<file path="src/rtl/lcdi_pkg.sv">
// Shared types for the LCDI stream packer: pixel/beat types and the frame FSM states.
package lcdi_pkg;

   localparam int PIX_W = 8;

   typedef logic [PIX_W-1:0] pix_t;

   // One FIFO entry; packed order matches {eof, eol, sof, d3, d2, d1, d0}.
   typedef struct packed {
      logic        eof;
      logic        eol;
      logic        sof;
      pix_t [3:0]  d;
   } beat_t;

   typedef enum logic {
      WAIT_SOF = 1'b0,
      ACTIVE   = 1'b1
   } fsm_e;

endpackage

</file>
<file path="src/rtl/lcdi_stream_packer_if.sv">
// Ready/valid output stream of the packer (packed word plus SOF/EOL sideband).
interface lcdi_stream_packer_if #(
   parameter int DATA_WIDTH = 8
) ();

   logic [4*DATA_WIDTH-1:0] m_data;
   logic                    m_valid;
   logic                    m_ready;
   logic                    m_last;
   logic                    m_user;

   modport master (
      output m_data,
      output m_valid,
      output m_last,
      output m_user,
      input  m_ready
   );

   modport slave (
      input  m_data,
      input  m_valid,
      input  m_last,
      input  m_user,
      output m_ready
   );

endinterface

</file>
<file path="src/rtl/lcdi_sync_fifo.sv">
// Single-clock first-word-fall-through FIFO; a push while full is accepted if a pop happens in the same cycle.
module lcdi_sync_fifo #(
   parameter int WIDTH = 35,
   parameter int DEPTH = 16
) (
   input  logic             clk,
   input  logic             rst,
   input  logic             i_push,
   input  logic [WIDTH-1:0] i_wr_data,
   input  logic             i_pop,
   output logic [WIDTH-1:0] o_rd_data,
   output logic             o_full,
   output logic             o_empty
);

   localparam int AW = (DEPTH > 1) ? $clog2(DEPTH) : 1;

   logic [WIDTH-1:0] r_mem [DEPTH];
   logic [AW:0]      r_wr_ptr;
   logic [AW:0]      r_rd_ptr;
   logic             w_do_push;
   logic             w_do_pop;

   // Extra pointer MSB distinguishes full from empty when the indices match.
   assign o_empty   = (r_wr_ptr == r_rd_ptr);
   assign o_full    = (r_wr_ptr[AW] != r_rd_ptr[AW]) && (r_wr_ptr[AW-1:0] == r_rd_ptr[AW-1:0]);
   assign w_do_pop  = i_pop && !o_empty;
   assign w_do_push = i_push && (!o_full || w_do_pop);
   assign o_rd_data = r_mem[r_rd_ptr[AW-1:0]];

   // Pointer update; reset empties the FIFO.
   always_ff @(posedge clk) begin
      if (rst) begin
         r_wr_ptr <= '0;
         r_rd_ptr <= '0;
      end else begin
         if (w_do_push) r_wr_ptr <= r_wr_ptr + 1'b1;
         if (w_do_pop)  r_rd_ptr <= r_rd_ptr + 1'b1;
      end
   end

   // Storage array; contents are don't-care until written.
   always_ff @(posedge clk) begin
      if (w_do_push) r_mem[r_wr_ptr[AW-1:0]] <= i_wr_data;
   end

endmodule

</file>
<file path="src/rtl/lcdi_stream_packer.sv">
// Packs LCDI 4-pixel beats into wide words, buffers them, and tracks frame geometry and overflow.
module lcdi_stream_packer
   import lcdi_pkg::*;
#(
   parameter int DATA_WIDTH  = 8,
   parameter int FIFO_DEPTH  = 16,
   parameter int LINE_BEATS  = 480,
   parameter int FRAME_LINES = 1080
) (
   input  logic                  clk,
   input  logic                  rst,
   input  logic                  in_valid,
   input  logic [DATA_WIDTH-1:0] data0_in,
   input  logic [DATA_WIDTH-1:0] data1_in,
   input  logic [DATA_WIDTH-1:0] data2_in,
   input  logic [DATA_WIDTH-1:0] data3_in,
   input  logic                  in_line_end,
   input  logic                  in_frame_end,
   lcdi_stream_packer_if.master  m,
   output logic                  frame_done,
   output logic                  overflow,
   output logic                  geom_err,
   input  logic                  err_clr
);

   localparam int PW = 4 * DATA_WIDTH;
   localparam int EW = PW + 3;
   localparam int BW = $clog2(LINE_BEATS + 1) + 1;
   localparam int LW = $clog2(FRAME_LINES + 1) + 1;

   fsm_e            r_state;
   fsm_e            w_state_nxt;
   logic            w_sof;
   logic [BW-1:0]   r_beat_cnt;
   logic [LW-1:0]   r_line_cnt;
   logic [EW-1:0]   w_wr_data;
   logic [EW-1:0]   w_rd_data;
   logic            w_full;
   logic            w_empty;
   logic            w_pop;
   logic            w_drop;
   logic            w_geom_set;
   logic            r_frame_done;
   logic            r_overflow;
   logic            r_geom_err;

   assign w_wr_data = {in_frame_end, in_line_end, w_sof, data3_in, data2_in, data1_in, data0_in};
   assign w_pop     = !w_empty && m.m_ready;
   assign w_drop    = in_valid && w_full && !w_pop;

   lcdi_sync_fifo #(
      .WIDTH (EW),
      .DEPTH (FIFO_DEPTH)
   ) u_fifo (
      .clk       (clk),
      .rst       (rst),
      .i_push    (in_valid),
      .i_wr_data (w_wr_data),
      .i_pop     (w_pop),
      .o_rd_data (w_rd_data),
      .o_full    (w_full),
      .o_empty   (w_empty)
   );

   // Outputs are forced to zero while the FIFO is empty so idle/reset values are clean.
   assign m.m_valid = !w_empty;
   assign m.m_data  = w_empty ? '0 : w_rd_data[PW-1:0];
   assign m.m_user  = !w_empty && w_rd_data[PW];
   assign m.m_last  = !w_empty && w_rd_data[PW+1];

   // FSM state register.
   always_ff @(posedge clk) begin
      if (rst) r_state <= WAIT_SOF;
      else     r_state <= w_state_nxt;
   end

   // FSM next state: any beat leaves WAIT_SOF unless it also ends the frame.
   always_comb begin
      w_state_nxt = r_state;
      if (in_valid) begin
         if (in_frame_end) w_state_nxt = WAIT_SOF;
         else              w_state_nxt = ACTIVE;
      end
   end

   // FSM output: the first beat after WAIT_SOF is tagged start-of-frame.
   always_comb begin
      w_sof = (r_state == WAIT_SOF);
   end

   // Geometry errors are judged on the input stream, whether or not the beat was stored.
   always_comb begin
      w_geom_set = 1'b0;
      if (in_valid) begin
         if (in_line_end && (r_beat_cnt != BW'(LINE_BEATS - 1)))   w_geom_set = 1'b1;
         if (!in_line_end && (r_beat_cnt >= BW'(LINE_BEATS - 1)))  w_geom_set = 1'b1;
         if (in_frame_end && (r_line_cnt != LW'(FRAME_LINES - 1))) w_geom_set = 1'b1;
      end
   end

   // Beat/line counters; both saturate rather than wrap on runaway input.
   always_ff @(posedge clk) begin
      if (rst) begin
         r_beat_cnt <= '0;
         r_line_cnt <= '0;
      end else if (in_valid) begin
         if (in_frame_end) begin
            r_beat_cnt <= '0;
            r_line_cnt <= '0;
         end else if (in_line_end) begin
            r_beat_cnt <= '0;
            if (r_line_cnt != '1) r_line_cnt <= r_line_cnt + 1'b1;
         end else if (r_beat_cnt != '1) begin
            r_beat_cnt <= r_beat_cnt + 1'b1;
         end
      end
   end

   // Sticky error flags and the frame-done pulse; a set event beats err_clr.
   always_ff @(posedge clk) begin
      if (rst) begin
         r_overflow   <= 1'b0;
         r_geom_err   <= 1'b0;
         r_frame_done <= 1'b0;
      end else begin
         r_frame_done <= w_pop && w_rd_data[PW+2];
         if (w_drop)       r_overflow <= 1'b1;
         else if (err_clr) r_overflow <= 1'b0;
         if (w_geom_set)   r_geom_err <= 1'b1;
         else if (err_clr) r_geom_err <= 1'b0;
      end
   end

   assign frame_done = r_frame_done;
   assign overflow   = r_overflow;
   assign geom_err   = r_geom_err;

endmodule
</file>
<file path="src/flat_wrapper.sv">
// flat-port wrapper written by rule: the top's interface ports become plain ports
module lcdi_stream_packer_flat import lcdi_pkg::*;
#(
   parameter int DATA_WIDTH  = 8,
   parameter int FIFO_DEPTH  = 16,
   parameter int LINE_BEATS  = 480,
   parameter int FRAME_LINES = 1080
)
  (clk, rst, in_valid, data0_in, data1_in, data2_in, data3_in, in_line_end, in_frame_end, frame_done, overflow, geom_err, err_clr, m_m_data, m_m_valid, m_m_last, m_m_user, m_m_ready);
  lcdi_stream_packer_if #(.DATA_WIDTH(DATA_WIDTH)) m_i ();
  input  logic clk;
  input  logic rst;
  input  logic in_valid;
  input  logic [DATA_WIDTH-1:0] data0_in;
  input  logic [DATA_WIDTH-1:0] data1_in;
  input  logic [DATA_WIDTH-1:0] data2_in;
  input  logic [DATA_WIDTH-1:0] data3_in;
  input  logic in_line_end;
  input  logic in_frame_end;
  output logic frame_done;
  output logic overflow;
  output logic geom_err;
  input  logic err_clr;
  output wire logic [$bits(m_i.m_data)-1:0] m_m_data;
  output wire logic [$bits(m_i.m_valid)-1:0] m_m_valid;
  output wire logic [$bits(m_i.m_last)-1:0] m_m_last;
  output wire logic [$bits(m_i.m_user)-1:0] m_m_user;
  input wire logic [$bits(m_i.m_ready)-1:0] m_m_ready;
  assign m_m_data = m_i.m_data;
  assign m_m_valid = m_i.m_valid;
  assign m_m_last = m_i.m_last;
  assign m_m_user = m_i.m_user;
  assign m_i.m_ready = m_m_ready;
  lcdi_stream_packer #(.DATA_WIDTH(DATA_WIDTH), .FIFO_DEPTH(FIFO_DEPTH), .LINE_BEATS(LINE_BEATS), .FRAME_LINES(FRAME_LINES)) u_core (.clk(clk), .rst(rst), .in_valid(in_valid), .data0_in(data0_in), .data1_in(data1_in), .data2_in(data2_in), .data3_in(data3_in), .in_line_end(in_line_end), .in_frame_end(in_frame_end), .m(m_i), .frame_done(frame_done), .overflow(overflow), .geom_err(geom_err), .err_clr(err_clr));
endmodule
</file>
<file path="config.mk">
export PLATFORM = asap7
export DESIGN_NAME = lcdi_stream_packer_flat
export DESIGN_NICKNAME = d
export VERILOG_FILES = /design/src/rtl/lcdi_pkg.sv /design/src/rtl/lcdi_stream_packer_if.sv /design/src/rtl/lcdi_sync_fifo.sv /design/src/rtl/lcdi_stream_packer.sv /design/src/flat_wrapper.sv
export SDC_FILE = /design/constraint.sdc
export NUM_CORES = 1
export LEC_CHECK = 0
export ABC_CLOCK_PERIOD_IN_PS = 250
export BUFFER_PORTS_ARGS = -buffer_cell BUFx4_ASAP7_75t_R
export CORE_MARGIN = 2
export CORE_UTILIZATION = 60
export CORNER = BC
export DETAILED_ROUTE_END_ITERATION = 12
export PLACE_DENSITY = 0.79
export SETUP_SLACK_MARGIN = 30.0
export SLEW_MARGIN = 5
export SYNTH_ARGS = -nofsm -noshare
export SYNTH_HDL_FRONTEND = slang
export SYNTH_SLANG_ARGS = --single-unit
</file>
<file path="constraint.sdc">
# times in ps, capacitances in fF
create_clock -name clk -period 250 [get_ports clk]
set_input_delay 12.5 -clock clk [delete_from_list [all_inputs] [get_ports clk]]
set_output_delay 12.5 -clock clk [all_outputs]
set_load 2 [all_outputs]
</file>
# ---- Word-level counts from Yosys, hierarchy flattened
# Memories as Yosys holds them, arrays and structs flattened. A register that Yosys moved wholly into a read port is not among the register bits.
# Index checks and enable logic that the tools add are counted.
# Widths: inputs -> output; s select.
dict set report totals {
  elab_cells 65
  in_bits 39
  register_bits 36
  n_memories 1
  mem_bits_rw 560
}
# memory depth width rd rd_ports_with_merged_regs write_ports line
set memory_table {}
lappend memory_table {u_core.u_fifo.r_mem 16 35 1 1 1 lcdi_sync_fifo.sv:18} ;# logic [WIDTH-1:0] r_mem [DEPTH];
dict set report op_classes {
  add_sub_neg 4
  order_cmp 1
  mux 19
  n_eq_ne 7
  bitwise 1
  reduce_logical 24
}
# cell count
set op_table {}
lappend op_table {{$mux 12} 3}
lappend op_table {{$mux 32} 1}
lappend op_table {{$mux 10} 3}
lappend op_table {{$add 12x1->12 const B} 1}
lappend op_table {{$logic_and 1x1->1} 12}
lappend op_table {{$ne 12x11->1 const B} 1}
lappend op_table {{$ne 12x12->1 const B} 1}
lappend op_table {{$add 10x1->10 const B} 1}
lappend op_table {{$add 5x1->5 const B} 2}
lappend op_table {{$ge 10x9->1 const B} 1}
lappend op_table {{$mux 1} 10}
lappend op_table {{$ne 10x10->1 const B} 1}
lappend op_table {{$ne 10x9->1 const B} 1}
lappend op_table {{$mux 4} 2}
lappend op_table {{$reduce_bool 2->1} 4}
lappend op_table {{$eq 5x5->1} 1}
lappend op_table {{$eq 4x4->1} 1}
lappend op_table {{$logic_not 1->1} 4}
lappend op_table {{$reduce_and 3->1} 1}
lappend op_table {{$reduce_bool 3->1} 1}
lappend op_table {{$reduce_and 2->1} 1}
lappend op_table {{$logic_or 1x1->1} 1}
lappend op_table {{$ne 1x1->1} 1}
lappend op_table {{$not 1->1} 1}

# ---- Depth between registers and ports, before layout
# Gate-level depths: netlist (run 1).
dict set report logic_depth {
  word_depth 8
  mapped_depth 9
}

# ---- Cells and area by module
# From an unflattened synthesis (run 1), not the netlist that was laid out.
dict set report unflattened {
  cells_unflattened 3264
  hier_area_um2 417.965
}
# module instances cells_each area_each_um2 seq_area_each_um2
set modules_own_cells {}
lappend modules_own_cells {lcdi_sync_fifo 1 3051 393.281 167.378}
lappend modules_own_cells {lcdi_stream_packer 1 213 24.684 7.582}

# ---- Least setup slack after synthesis (run 1)
# OpenSTA, ideal clock, no wires.
dict set report synth_path {
  path_kind {reg-to-reg}
  startpoint {register u_core.u_fifo.r_rd_ptr[0]}
  endpoint {memory u_core.u_fifo.r_mem[7][32]}
  arrival_ps 192.4
  path_stages_with_launch 8
  path_buffers 2
  t_required_ps 234.9
  setup_time_ps 15.1
  path_slack_ps 42.6
  cell_sequence {DFFHQNx1 > XNOR2x1 > AND4x1 > BUFx6f > AOI21x1 > NAND2x2 > BUFx6f > OA21x2}
}
dict set report synth_between {
  elab_chain_len 8
}
# element line
set synth_rtl {}
lappend synth_rtl {{start: declaration} lcdi_sync_fifo.sv:20} ;# logic [AW:0] r_rd_ptr;
lappend synth_rtl {{start signal: assignment} lcdi_sync_fifo.sv:38} ;# if (w_do_pop) r_rd_ptr <= r_rd_ptr + 1'b1;
lappend synth_rtl {{$eq 5x5->1} lcdi_sync_fifo.sv:25} ;# assign o_empty = (r_wr_ptr == r_rd_ptr);
lappend synth_rtl {{$logic_not 1->1} {lcdi_sync_fifo.sv:27, lcdi_stream_packer.sv:48}}
lappend synth_rtl {{$logic_and 1x1->1} lcdi_stream_packer.sv:48} ;# assign w_pop = !w_empty && m.m_ready;
lappend synth_rtl {{$logic_and 1x1->1} lcdi_sync_fifo.sv:27} ;# assign w_do_pop = i_pop && !o_empty;
lappend synth_rtl {{$logic_or 1x1->1 (*)} lcdi_sync_fifo.sv:28} ;# assign w_do_push = i_push && (!o_full || w_do_pop);
lappend synth_rtl {{$logic_and 1x1->1 (*)} lcdi_sync_fifo.sv:28}
lappend synth_rtl {{$mux 1 (*)} lcdi_sync_fifo.sv:44} ;# if (w_do_push) r_mem[r_wr_ptr[AW-1:0]] <= i_wr_data;
lappend synth_rtl {{$mux 1 (not written as such) (*)} lcdi_sync_fifo.sv:44}
lappend synth_rtl {{end: declaration} lcdi_sync_fifo.sv:18}
# Every way passes the cells marked *; elsewhere a longest branch is shown, timed or not.

==> parameters.txt, run 1 <==
Parameter                              Value

Setup path
  Critical path required time    238 ps
  Worst R2R Setup Slack    -4 ps
  Cell-by-cell trace of the critical path    INVx1 -> BUFx6f -> OA211x2 -> OR3x1 -> AND4x1 -> BUFx4f
  Type of element launching the critical path    register
  Critical path arrival    335 ps
  End of the worst register-to-register path    u_core.u_fifo.r_mem[3][5]
  Delay contributed by the slowest stage of the critical path    65 ps
  Cell with the largest stage delay on the worst path    OA211x2_ASAP7_75t_R
  Length in cells of the worst reg-to-reg path    10
  Kind of critical path    reg -> out
  Crit end category    output port
  Worst Path Max Fanout    63
  RR Startpoint    u_core.u_fifo.r_wr_ptr[2]

GRT
  Global routing usage on M4    3.75%
  M3 Use GR    29.6%
  Largest net degree at the start of global routing    64
  GRT busiest layer    M2
  Overall global routing resource usage    14.0%
  M2 usage in global routing    31.8%
  Via count of the first global-routing pass    27.5k
  First-pass GRT wire length    16,100 um
  Sum of overflow across all layers after global routing    0

Power
  Sequential cell fraction of total power    45.6%
  Leak    415 nW
  Switching share of total power    27.9%
  Net switching power of the design    0.00284 W
  Internal power    0.00734 W
  Clock network power share    27.6%
  Cell area power density    20,500 nW/um^2
  Worst IR Drop VDD    9.81 mV
  Comb power frac    26.9%

Timing
  Clock skew after layout    10.3 ps
  RSZ-0062 raised after global routing    true
  Headroom to the max-slew limit    45.4%
  Max-slew violation count    0
  Max Freq    2880 MHz
  Fraction of the cycle the final worst path needs    139%
  Shortest clock period the worst path allows after layout    348 ps
  Minimum setup slack in the final design    -97.8 ps
  Final-report hold violation count    0
  Tightest Pin Transition    approximately 170 ps
  Final hold slack    4.42 ps
  Total setup violations reported at the end of the flow    56

Clock network
  CTS H-tree depth    1
  Number of CTS-inserted buffers    30
  Clock sink total    600
  Clock-pin slew on the worst setup and hold paths    around 16 ps
  Clk buf depth    3
  CTS tree    done
  Root Driver    BUFx8_ASAP7_75t_R
  Worst-skew pair later-pin latency    between 80 and 90 ps

Yosys
  Unique masters post-synth    40
  Cell count after synthesis    3,208
  Netlist area before placement    410 um^2
  Fraction of synthesized cell area taken by the top area cell type    42.7%
  Average cell area after synthesis    0.128 um^2
  Sequential-to-total area share from yosys stat    42.7%
  Biggest area contributors in the synthesized netlist    DFFHQNx1_ASAP7_75t_R (43%), NAND2x1_ASAP7_75t_R (16%), OA21x2_ASAP7_75t_R (13%)
  Post-synthesis register bit count    600
  Post-synth net total    about 3.2k
  Cell type with the largest total area after synthesis    DFFHQNx1_ASAP7_75t_R
  Synth warn    1

Layout
  Share of post-route cells with drive strength above 1    48.1%
  Area of combinational cells with multiple inputs    ~210 um^2
  Growth of design area from synthesis to finish    21.5%
  N_diodes    0
  Layout fillers    2,613
  Number of nets in the layout    3,548
  Register area    175 um^2

Drt
  Vias    around 33k
  Routed wire length per instance    ~3.2 um
  Total wire length after detailed routing    ~12,000 um
  Number of remaining DRC errors    0
  Antenna-violating nets left    0
  DR pass1 iterations    5
  Violation count after the first detailed-routing iteration    933
  Via/cell ratio    8.67

Placement
  Placer congestion estimate    0.580
  Final HPWL from detailed placement    5870 um
  Placement-stage worst setup slack    16.2 ps
  Port-buffer cells    76

Min path
  Endpoint with the worst hold slack    u_core.u_fifo.r_mem[13][10]
  Hold WC Path Type    in -> reg
  Launch instance of the worst min-delay path    data1_in[2]
  Cell depth of the worst min-delay path    5

Floorplanning
  Area of the die    908 um^2
  Width of the die    about 30 um
  Die Span Y    30.1 um
  Core region area    about 670 um^2
  Number of placement rows    96
  I/O pin count    77
  Initial standard-cell utilization of the core    60.7%

Run status
  Status    finished, violations left
  Failing checks    negative setup slack

Run
  Maxcap violations    0
-- cells in the final DEF, fill, tap and decap left out, types with 33 or more instances in the layout --
master,Yosys,routed
DFFHQNx1_ASAP7_75t_R,600,594
NAND2x1_ASAP7_75t_R,758,560
OA21x2_ASAP7_75t_R,532,532
INVx1_ASAP7_75t_R,284,283
OA211x2_ASAP7_75t_R,254,254
NAND2x2_ASAP7_75t_R,1,199
BUFx2_ASAP7_75t_R,191,128
BUFx6f_ASAP7_75t_R,7,113
OR3x1_ASAP7_75t_R,104,104
BUFx12f_ASAP7_75t_R,0,102
BUFx3_ASAP7_75t_R,72,84
AO21x1_ASAP7_75t_R,89,76
BUFx4_ASAP7_75t_R,0,59
BUFx4f_ASAP7_75t_R,18,58
AND3x1_ASAP7_75t_R,46,46
OR5x1_ASAP7_75t_R,37,37
BUFx16f_ASAP7_75t_R,0,37
AND4x1_ASAP7_75t_R,39,33
-- how the worst max path moves through the flow --
stage / startpoint / endpoint / depth (start not counted)
2_1_floorplan: u_core.u_fifo.r_rd_ptr[0] / u_core.u_fifo.r_mem[7][32] / 7
3_3_place_gp: register / m_m_data[11] / 7
3_5_place_dp: u_core.u_fifo.r_rd_ptr[0] / u_core.u_fifo.r_mem[15][4] / 7
4_1_cts: register / m_m_data[0] / 8
5_1_grt: register / m_m_data[15] / 6
6_report: register / m_m_data[15] / 6
-- sequential cells by signal, summed over array words and instances (netlist names), named ones only --
| signal | cells |
|---|---|
| u_core.frame_done | 1 |
| u_core.r_state | 1 |
| u_core.r_line_cnt | 12 |
| u_core.u_fifo.r_wr_ptr | 5 |
| u_core.u_fifo.r_rd_ptr | 5 |
| u_core.overflow | 1 |
| u_core.u_fifo.r_mem | 560 |
| u_core.geom_err | 1 |
| u_core.r_beat_cnt | 10 |
-- Yosys cell counts, drive strengths merged --
master / count
OA211: 254
OR3: 105
AND4: 39
INV: 287
AND2: 42
NAND2: 759
AO221: 2
OAI22: 3
OR4: 32
OA21: 532
AO32: 1
XOR2: 1
BUF: 288
AND3: 46
OAI21: 14
AO33: 2
OR5: 37
OR2: 8
AO21: 96
DFFHQN: 600
AOI21: 11
NOR2: 17
AO22: 12
OA22: 1
AOI211: 3
AND5: 3
NOR3: 3
OA31: 1
XNOR2: 8
AOI221: 1
-- kinds of logic after synthesis --
group | Yosys count | synth area share (%)
simple gates | 1091 | 23.9
compound gates | 933 | 24.2
flops | 600 | 42.7
buf+inv | 575 | 8.77
xor+xnor | 9 | 0.367
-- layer usage --
layer  routed length, um  up-vias
M1                     -    11300
M2                  3520    17700
M3                  6050     3297
M4                  2110      375
M5                   480        6
M6                     5        2
M7                     6        -
-- power groups by stage --
| stage | clock [W] | combinational (W) | sequential [W] |
|---|---|---|---|
| floorplan | 0 | 0.00177 | 0.00467 |
| global placement | 0 | 0.00211 | 0.00470 |
| detailed placement | 0 | 0.00213 | 0.00470 |
| CTS | 0.00278 | 0.00257 | 0.00461 |
| global route | 0.00288 | 0.00280 | 0.00466 |
| finish | 0.00281 | 0.00273 | 0.00464 |
-- timing repair --
| item | 4_1_cts | 5_1_grt |
|---|---|---|
| hold buffers | 121 | 0 |
| resized for setup | 401 | 274 |
| cloned | 77 | 37 |
| pin swaps | 107 | 83 |
| setup buffers | 83 | 44 |
| endpoints found under the hold margin | 576 | 0 |
| setup endpoints to repair | 344 | 552 |
-- critical path: cells and delay by family, from the launching register on --
kind | cells | cell delay (ps)
flops | 1 | 47
buf+inv | 3 | 50
simple gates | 2 | 40
compound gates | 1 | 65
-- metrics by stage --
step,instances,utilization (%),setup TNS [ps],instance area (um^2),power [W]
floorplan,3208,-,0,410,0.00643
global placement,3356,61.6,0,416,0.00681
detailed placement,3356,61.6,0,416,0.00683
CTS,3692,70.4,-1820,475,0.00996
global route,3773,73.8,-2821,498,0.0103
finish,3773,73.8,-2635,498,0.0102
-- cell type report --
cell class              count  share of cell area, %
multi-input cells        2036                   42.6
flip-flops and latches    600                   35.2
repair buffers            552                   15.5
clock buffers              49                   2.64
inverters                 287                   2.57
well taps                 241                   1.41
clock inverters             6                  0.103
repair inverters            2                 0.0381
(Power assumes the default switching activity.)
==> run 2, diff against run 1 <==
- CTS_BUF_LIST: not set -> BUFx2_ASAP7_75t_R BUFx4_ASAP7_75t_R BUFx8_ASAP7_75t_R
- REMOVE_ABC_BUFFERS: not set -> 1
- SKIP_CTS_REPAIR_TIMING: not set -> 1
==> run 2 against run 1 <==
  * Critical path depth increased by 1
  * Final area decreased by 7.6%
  * Via count decreased by 8.9%
  * Global-route usage decreased by 2.8 points
  * The run still ends with negative setup slack unresolved
  * Power decreased by 1.3%
  * Die area unchanged
  * Largest power group unchanged
  * Combinational power decreased by 14%
  * Clock-buffer cell count increased by 65
  * Clock skew decreased by 5.1 ps
  * Wire length decreased by 20%
==> parameters.txt, run 2 (synthesis gave the netlist of run 1 again) <==
Parameter                              Value

Run status
  Status    finished, violations left
  Failing checks    negative setup slack

Floorplanning
  Core region area    675 um^2 (unchanged)
  Width of the die    30.1 um (unchanged)
  Initial standard-cell utilization of the core    60.7% (unchanged)
  Area of the die    908 um^2 (unchanged)
  Die Span Y    30.1 um (unchanged)
  Number of placement rows    96 (unchanged)
  I/O pin count    77 (unchanged)

Clock network
  Root Driver    BUFx8_ASAP7_75t_R
  Clk buf depth    3 (unchanged)
  Clock sink total    600 (unchanged)
  Worst-skew pair later-pin latency    70 ps (-12 ps)
  CTS H-tree depth    3 (+2)
  CTS tree    done
  Number of CTS-inserted buffers    70 (+130%)
  Clock-pin slew on the worst setup and hold paths    12 ps (-4 ps)

Setup path
  Buf+Inv Stages, Crit Path    2 (-1)
  Crit end category    output port
  End of the worst register-to-register path    u_core.frame_done
  Cell with the largest stage delay on the worst path    DFFHQNx3_ASAP7_75t_R
  Delay contributed by the slowest stage of the critical path    55 ps (-10 ps)
  Type of element launching the critical path    register
  Cell-by-cell trace of the critical path    BUFx24 -> AND2x2 -> AO21x1 -> AO22x1 -> OAI21x1 -> AND4x1 -> BUFx4
  Length in cells of the worst reg-to-reg path    7 (-3)
  Cell family contributing the most delay on the critical path    simple AND/OR/NAND/NOR gates
  Critical path required time    238 ps (about the same)
  Kind of critical path    reg -> out
  Worst R2R Setup Slack    -20 ps (-15 ps)
  Worst Path Max Fanout    36 (-43%)
  Critical path arrival    326 ps (-10 ps)

Placement
  Port-buffer cells    76 (unchanged)
  Final HPWL from detailed placement    5400 um (-7.9%)
  Placement-stage worst setup slack    11.1 ps (-5.10 ps)
  Placer congestion estimate    0.572 (-1.4%)
  Number of placed instances with taps included    3,358 (+0.060%)

Layout
  Share of the core filled with cells    68.2% (-5.6 points)
  Growth of design area from synthesis to finish    12.3%
  N_diodes    0 (unchanged)
  Flip-flop count of the largest register after layout    560 (unchanged)
  Layout fillers    3,178 (+22%)
  Area of combinational cells with multiple inputs    203 um^2 (-4.2%)
  Leading cell type in the layout, fill and taps excluded    NAND2x1_ASAP7_75t_R
  Number of nets in the layout    3,413 (-3.8%)
  Commonest non-fill, non-tap cells in the layout    NAND2x1_ASAP7_75t_R (704), DFFHQNx1_ASAP7_75t_R (593), OA21x2_ASAP7_75t_R (532)
  Register area    175 um^2 (about the same)
  Post-Layout Cell Count    3,673 (-2.7%)
  Share of post-route cells with drive strength above 1    42.3% (-5.8 points)

Min path
  Cell depth of the worst min-delay path    4 (-1)
  Hold WC Path Type    in -> reg
  Launch instance of the worst min-delay path    rst
  Endpoint with the worst hold slack    u_core.r_beat_cnt[6]

Power
  Net switching power of the design    0.00268 W (-5.7%)
  Leak    339 nW (-18%)
  Internal power    0.00737 W (+0.44%)
  Comb power frac    23.5% (-3.4 points)
  Switching share of total power    26.6% (-1.3 points)
  Sequential cell fraction of total power    45.8% (+0.2 points)
  Worst IR Drop VDD    8.05 mV (-18%)
  Cell area power density    21,800 nW/um^2 (+6.8%)
  Clock network power share    30.6% (+3.0 points)

Timing
  Max Freq    2960 MHz (+2.8%)
  Tightest Pin Transition    144 ps (-31.0 ps)
  Final-report hold violation count    0 (unchanged)
  Fin Setup TNS    -2210 ps (+425 ps)
  Fraction of the cycle the final worst path needs    135% (-3.9 points)
  Headroom to the max-slew limit    55.1% (+9.7 points)
  Shortest clock period the worst path allows after layout    338 ps (-9.63 ps)
  Max-slew violation count    0 (unchanged)
  Clock skew after layout    5.12 ps (-5.15 ps)
  Minimum setup slack in the final design    -88.1 ps (+9.63 ps)
  RSZ-0062 raised after global routing    true
  Total setup violations reported at the end of the flow    42 (-25%)

Drt
  M4 routed wirelength    1360 um (-35%)
  Routed wire length per instance    2.64 um (-18%)
  Total wire length after detailed routing    9720 um (-20%)
  Vias    29.8k (-8.9%)
  Via/cell ratio    8.11 (-6.4%)
  M3 wire length    4670 um (-23%)
  M2 wire length    3440 um (-2.3%)
  Number of remaining DRC errors    0 (unchanged)
  DR pass1 iterations    4 (-1)
  Violation count after the first detailed-routing iteration    726 (-22%)
  Antenna-violating nets left    0 (unchanged)

GRT
  First-pass GRT wire length    13,400 um (-17%)
  Via count of the first global-routing pass    25.4k (-7.5%)
  Overall global routing resource usage    11.2% (-2.8 points)
  Largest net degree at the start of global routing    70 (+9.4%)
  Sum of overflow across all layers after global routing    0 (unchanged)

Run
  Maxcap violations    0 (unchanged)
run 2: cell types whose count changed in the layout (fill, tap and decap cells not counted), sizes merged:
cell | previous run | this run
BUF | 601 | 494
INV | 295 | 303
AO21 | 98 | 97
run 2: final cells by class:
type                            count  share of cell area [%]
Inverter                          287                    2.79
Tap cell                          241                    1.53
Sequential cell                   600                    38.1
Clock buffer                      114                    3.76
Clock inverter                     16                   0.228
Multi-Input combinational cell   2035                    44.1
Timing Repair Buffer              380                    9.53
run 2: worst max-delay path by stage:
stage | end | slack, ps | cells after the start
after floorplan | m_m_data[1] | -1541 | 4
after global placement | u_core.u_fifo.r_mem[7][30] | 13 | 7
after detailed placement | u_core.u_fifo.r_mem[7][30] | 11 | 7
after CTS | m_m_data[22] | -61 | 7
after global routing | m_m_data[23] | -90 | 7
final | m_m_data[1] | -88 | 7
run 2: stage by stage:
step,total power [W],hold WS (ps),instance area [um^2]
final,0.0101,2.55,460
after CTS,0.00978,-41.6,433
after floorplan,0.00649,7.23,386
after detailed placement,0.00681,35.7,415
after global placement,0.00678,34.6,415
after global routing,0.0103,-0.457,460
run 2: worst register-to-register path: stages (launching register included):
cell,delay [ps]
DFFHQNx3_ASAP7_75t_R,55
BUFx24_ASAP7_75t_R,26
BUFx6f_ASAP7_75t_R,83
AND2x2_ASAP7_75t_R,21
AO21x1_ASAP7_75t_R,17
OAI22x1_ASAP7_75t_R,12
OR4x1_ASAP7_75t_R,16
AND5x1_ASAP7_75t_R,29
run 2: layer usage:
layer	global-route usage, %	part of all wire, %
M6	0	0
M5	1.80	2.4
M7	0	0
M3	22.6	48
M2	27.7	35
M4	2.44	14
run 2: power groups by stage:
| stage | registers [W] | logic [W] | clock network, W |
|---|---|---|---|
| after floorplan | 0.00477 | 0.00172 | 0 |
| after global placement | 0.00469 | 0.00209 | 0 |
| after detailed placement | 0.00470 | 0.00211 | 0 |
| after CTS | 0.00459 | 0.00212 | 0.00307 |
| after global routing | 0.00463 | 0.00245 | 0.00319 |
| final | 0.00461 | 0.00236 | 0.00308 |
==> run 3, diff against run 2 <==
- ABC_AREA: not set -> 1
==> run 3 against run 2 <==
  * The run still ends with negative setup slack unresolved
  * Sequential share of layout area fell by 6.2 points
  * Power rose by 14%
  * Combinational power rose by 58%
  * Synthesized cell count rose by 13%
  * Final area rose by 20%
  * Maximum frequency rose by 8.8%
  * Synthesized area rose by 16%
  * Clock power fell by 2%
  * Critical endpoint is now m_m_data[22]
  * Highest routed layer is now M6
==> parameters.txt, run 3 <==
Parameter                              Value

Power
  Comb power frac    32.5% (+9.0 points)
  Cell area power density    20,800 nW/um^2 (-4.8%)
  Clock network power share    26.3% (-4.3 points)
  Switching share of total power    31.3% (+4.7 points)
  Net switching power of the design    0.00358 W (+34%)
  Total Power Consumption    0.0114 W (+14%)
  Internal power    0.00786 W (+6.6%)
  Worst IR Drop VDD    8.33 mV (+3.5%)
  Leak    393 nW (+16%)
  Sequential cell fraction of total power    41.1% (-4.7 points)

Setup path
  Type of element launching the critical path    register
  Worst Path Max Fanout    49 (+36%)
  Cell family contributing the most delay on the critical path    compound AO/OA/AOI/OAI gates
  Cell with the largest stage delay on the worst path    DFFHQNx3_ASAP7_75t_R
  Kind of critical path    reg -> out
  Critical path required time    238 ps (about the same)
  Critical path arrival    298 ps (-27 ps)
  Crit end category    output port
  Buf+Inv Stages, Crit Path    4 (+2)
  Cell-by-cell trace of the critical path    INVx5 -> BUFx6f -> BUFx12f -> AO21x1 -> AO21x1 -> AOI21x1 -> OAI21x1 -> AOI21x1 -> BUFx4f
  Delay contributed by the slowest stage of the critical path    55 ps (about the same)

Clock network
  Worst-skew pair later-pin latency    69 ps (about the same)
  Root Driver    BUFx8_ASAP7_75t_R
  CTS H-tree depth    3 (unchanged)
  CTS tree    done
  Clock-pin slew on the worst setup and hold paths    12 ps (about the same)
  Number of CTS-inserted buffers    71 (+1.4%)
  Clock sink total    600 (unchanged)
  Clk buf depth    3 (unchanged)

Layout
  Growth of design area from synthesis to finish    15.4%
  Layout fillers    3,372 (+6.1%)
  Post-Layout Cell Count    4,198 (+14%)
  Leading cell type in the layout, fill and taps excluded    AO21x1_ASAP7_75t_R
  Commonest non-fill, non-tap cells in the layout    AO21x1_ASAP7_75t_R (1,124), DFFHQNx1_ASAP7_75t_R (596), NAND2x1_ASAP7_75t_R (431)
  Flip-flop count of the largest register after layout    560 (unchanged)
  Number of nets in the layout    3,927 (+15%)
  Area of combinational cells with multiple inputs    268 um^2 (+32%)
  Share of the core filled with cells    70.3% (+2.1 points)
  Share of post-route cells with drive strength above 1    20.6% (-22 points)
  Register area    175 um^2 (about the same)
  N_diodes    0 (unchanged)

Yosys
  Post-synthesis register bit count    600 (unchanged)
  Cell type with the largest total area after synthesis    DFFHQNx1_ASAP7_75t_R
  Synth warn    1 (unchanged)
  Post-synth ARST share    0% (unchanged)
  Fraction of synthesized cell area taken by the top area cell type    36.7% (-6.0 points)
  Cell count after synthesis    3,632 (+13%)
  Post-synthesis simple-gate area fraction    22.9% (-1.1 points)
  Biggest area contributors in the synthesized netlist    DFFHQNx1_ASAP7_75t_R (37%), AO21x1_ASAP7_75t_R (21%), NAND3x1_ASAP7_75t_R (13%)
  Xor and xnor area share after synthesis    0.471% (+0.10 points)
  Count leader, synth    AO21x1_ASAP7_75t_R
  Main combinational cell family by area after synthesis    compound AO/OA/AOI/OAI gates
  Average cell area after synthesis    0.131 um^2 (+2.9%)
  Sequential-to-total area share from yosys stat    36.7% (-6.0 points)
  Top flip-flop cell by instance count after synthesis    DFFHQNx1_ASAP7_75t_R
  Unique masters post-synth    27 (-33%)
  Synthesized-area fraction occupied by ao, oa, aoi and oai cells    32.3% (+8.1 points)
  Share of synthesized cell area in full adder, half adder and majority cells    0% (unchanged)
  Top cells by count, synth    AO21x1_ASAP7_75t_R (1,124), DFFHQNx1_ASAP7_75t_R (600), NAND2x1_ASAP7_75t_R (431)
  Netlist area before placement    477 um^2 (+16%)

Placement
  Port-buffer cells    76 (unchanged)
  Number of placed instances with taps included    3,740 (+11%)
  Placement-stage worst setup slack    -0.958 ps (-12.0 ps)
  Placer congestion estimate    0.560 (-2.0%)
  Final HPWL from detailed placement    6270 um (+16%)

Drt
  Vias    35.3k (+19%)
  DR pass1 iterations    7 (+3)
  Violation count after the first detailed-routing iteration    814 (+12%)
  Total wire length after detailed routing    11,400 um (+18%)
  Antenna-violating nets left    0 (unchanged)
  Routed wire length per instance    2.72 um (+2.9%)
  Via/cell ratio    8.41 (+3.7%)
  Number of remaining DRC errors    0 (unchanged)

GRT
  Via count of the first global-routing pass    30.2k (+19%)
  Largest net degree at the start of global routing    87 (+24%)
  Overall global routing resource usage    11.2% (about the same)
  Sum of overflow across all layers after global routing    0 (unchanged)
  First-pass GRT wire length    15,600 um (+17%)

Min path
  Hold WC Path Type    in -> reg

Timing
  RSZ-0062 raised after global routing    true
  Final-report hold violation count    0 (unchanged)
  Final hold slack    3.31 ps (+0.754 ps)
  Max-slew violation count    0 (unchanged)
  Clock skew after layout    4.23 ps (-0.894 ps)
  Fraction of the cycle the final worst path needs    124% (-11 points)
  Headroom to the max-slew limit    33.7% (-21 points)
  Tightest Pin Transition    212 ps (+68.5 ps)
  Max Freq    3220 MHz (+8.8%)
  Shortest clock period the worst path allows after layout    311 ps (-27.4 ps)
  Total setup violations reported at the end of the flow    176 (+320%)
  Minimum setup slack in the final design    -60.7 ps (+27.4 ps)

Floorplanning
  Area of the die    1040 um^2 (+14%)
  Core region area    782 um^2 (+16%)
  Die Span Y    32.2 um (+6.9%)
  Initial standard-cell utilization of the core    61.0% (+0.25 points)
  Width of the die    32.2 um (+6.9%)
  I/O pin count    77 (unchanged)
  Number of placement rows    103 (+7.3%)

Run
  Maxcap violations    0 (unchanged)

Run status
  Failing checks    negative setup slack
  Status    finished, violations left
## run 3: cell types whose count changed after synthesis, moves of 138 or more
cell,delta
AO21x1_ASAP7_75t_R,+1035
INVx1_ASAP7_75t_R,-205
BUFx2_ASAP7_75t_R,+138
NAND2x1_ASAP7_75t_R,-327
OA21x2_ASAP7_75t_R,-520
NAND3x1_ASAP7_75t_R,+389
OAI21x1_ASAP7_75t_R,+251
OA211x2_ASAP7_75t_R,-254
AOI21x1_ASAP7_75t_R,+190
## run 3: final timing paths
path | start | to | slack, ps | cells after the start
worst max register to register | u_core.u_fifo.r_wr_ptr[4] | u_core.u_fifo.r_mem[3][20] | -22 | 11
worst min-delay path | data3_in[7] | u_core.u_fifo.r_mem[15][31] | 3 | 5
worst min register to register | u_core.r_line_cnt[10] | u_core.r_line_cnt[10] | 37 | 1
worst max-delay path | register | m_m_data[22] | -61 | 9
## run 3: logic make-up after synthesis
logic type	after synthesis
buffers and inverters	502
and+or+nand+nor	913
DFF	600
xor gates and xnor gates	14
AOI/OAI and AO/OA	1603
## run 3: layout make-up
type,count,share of cell area [%]
clock buffers,117,3.09
inverters,80,0.692
multi-input cells,2530,48.7
repair inverters,1,0.0212
flip-flops and latches,600,31.8
repair buffers,604,14.2
well taps,258,1.37
clock inverters,8,0.101
## run 3: tightest hold or removal path, stage by stage
cell and delay (ps):
BUFx2_ASAP7_75t_R 10, BUFx2_ASAP7_75t_R 12, BUFx4_ASAP7_75t_R 18, INVx1_ASAP7_75t_R 20
OAI21x1_ASAP7_75t_R 9
## run 3: per-layer routing
metal,routed length (um),track usage (%)
M7,0,0
M4,1570,2.40
M3,5850,23.7
M5,250,1.85
M2,3750,26.2
M6,4,0
## run 3: through the flow
| step | TNS [ps] | area [um^2] |
|---|---|---|
| CTS | -1987 | 501 |
| detailed placement | -2.59 | 483 |
| global placement | 0 | 483 |
| global route | -2960 | 550 |
| finish | -2542 | 550 |
| floorplan | -293130 | 444 |
## run 3: power by group through the flow
| stage | sequential [W] | clock [W] | combinational (W) |
|---|---|---|---|
| after global routing | 0.00473 | 0.00312 | 0.00384 |
| after floorplan | 0.00490 | 0 | 0.00260 |
| final | 0.00471 | 0.00301 | 0.00372 |
| after global placement | 0.00480 | 0 | 0.00324 |
| after detailed placement | 0.00482 | 0 | 0.00328 |
| after CTS | 0.00470 | 0.00300 | 0.00328 |
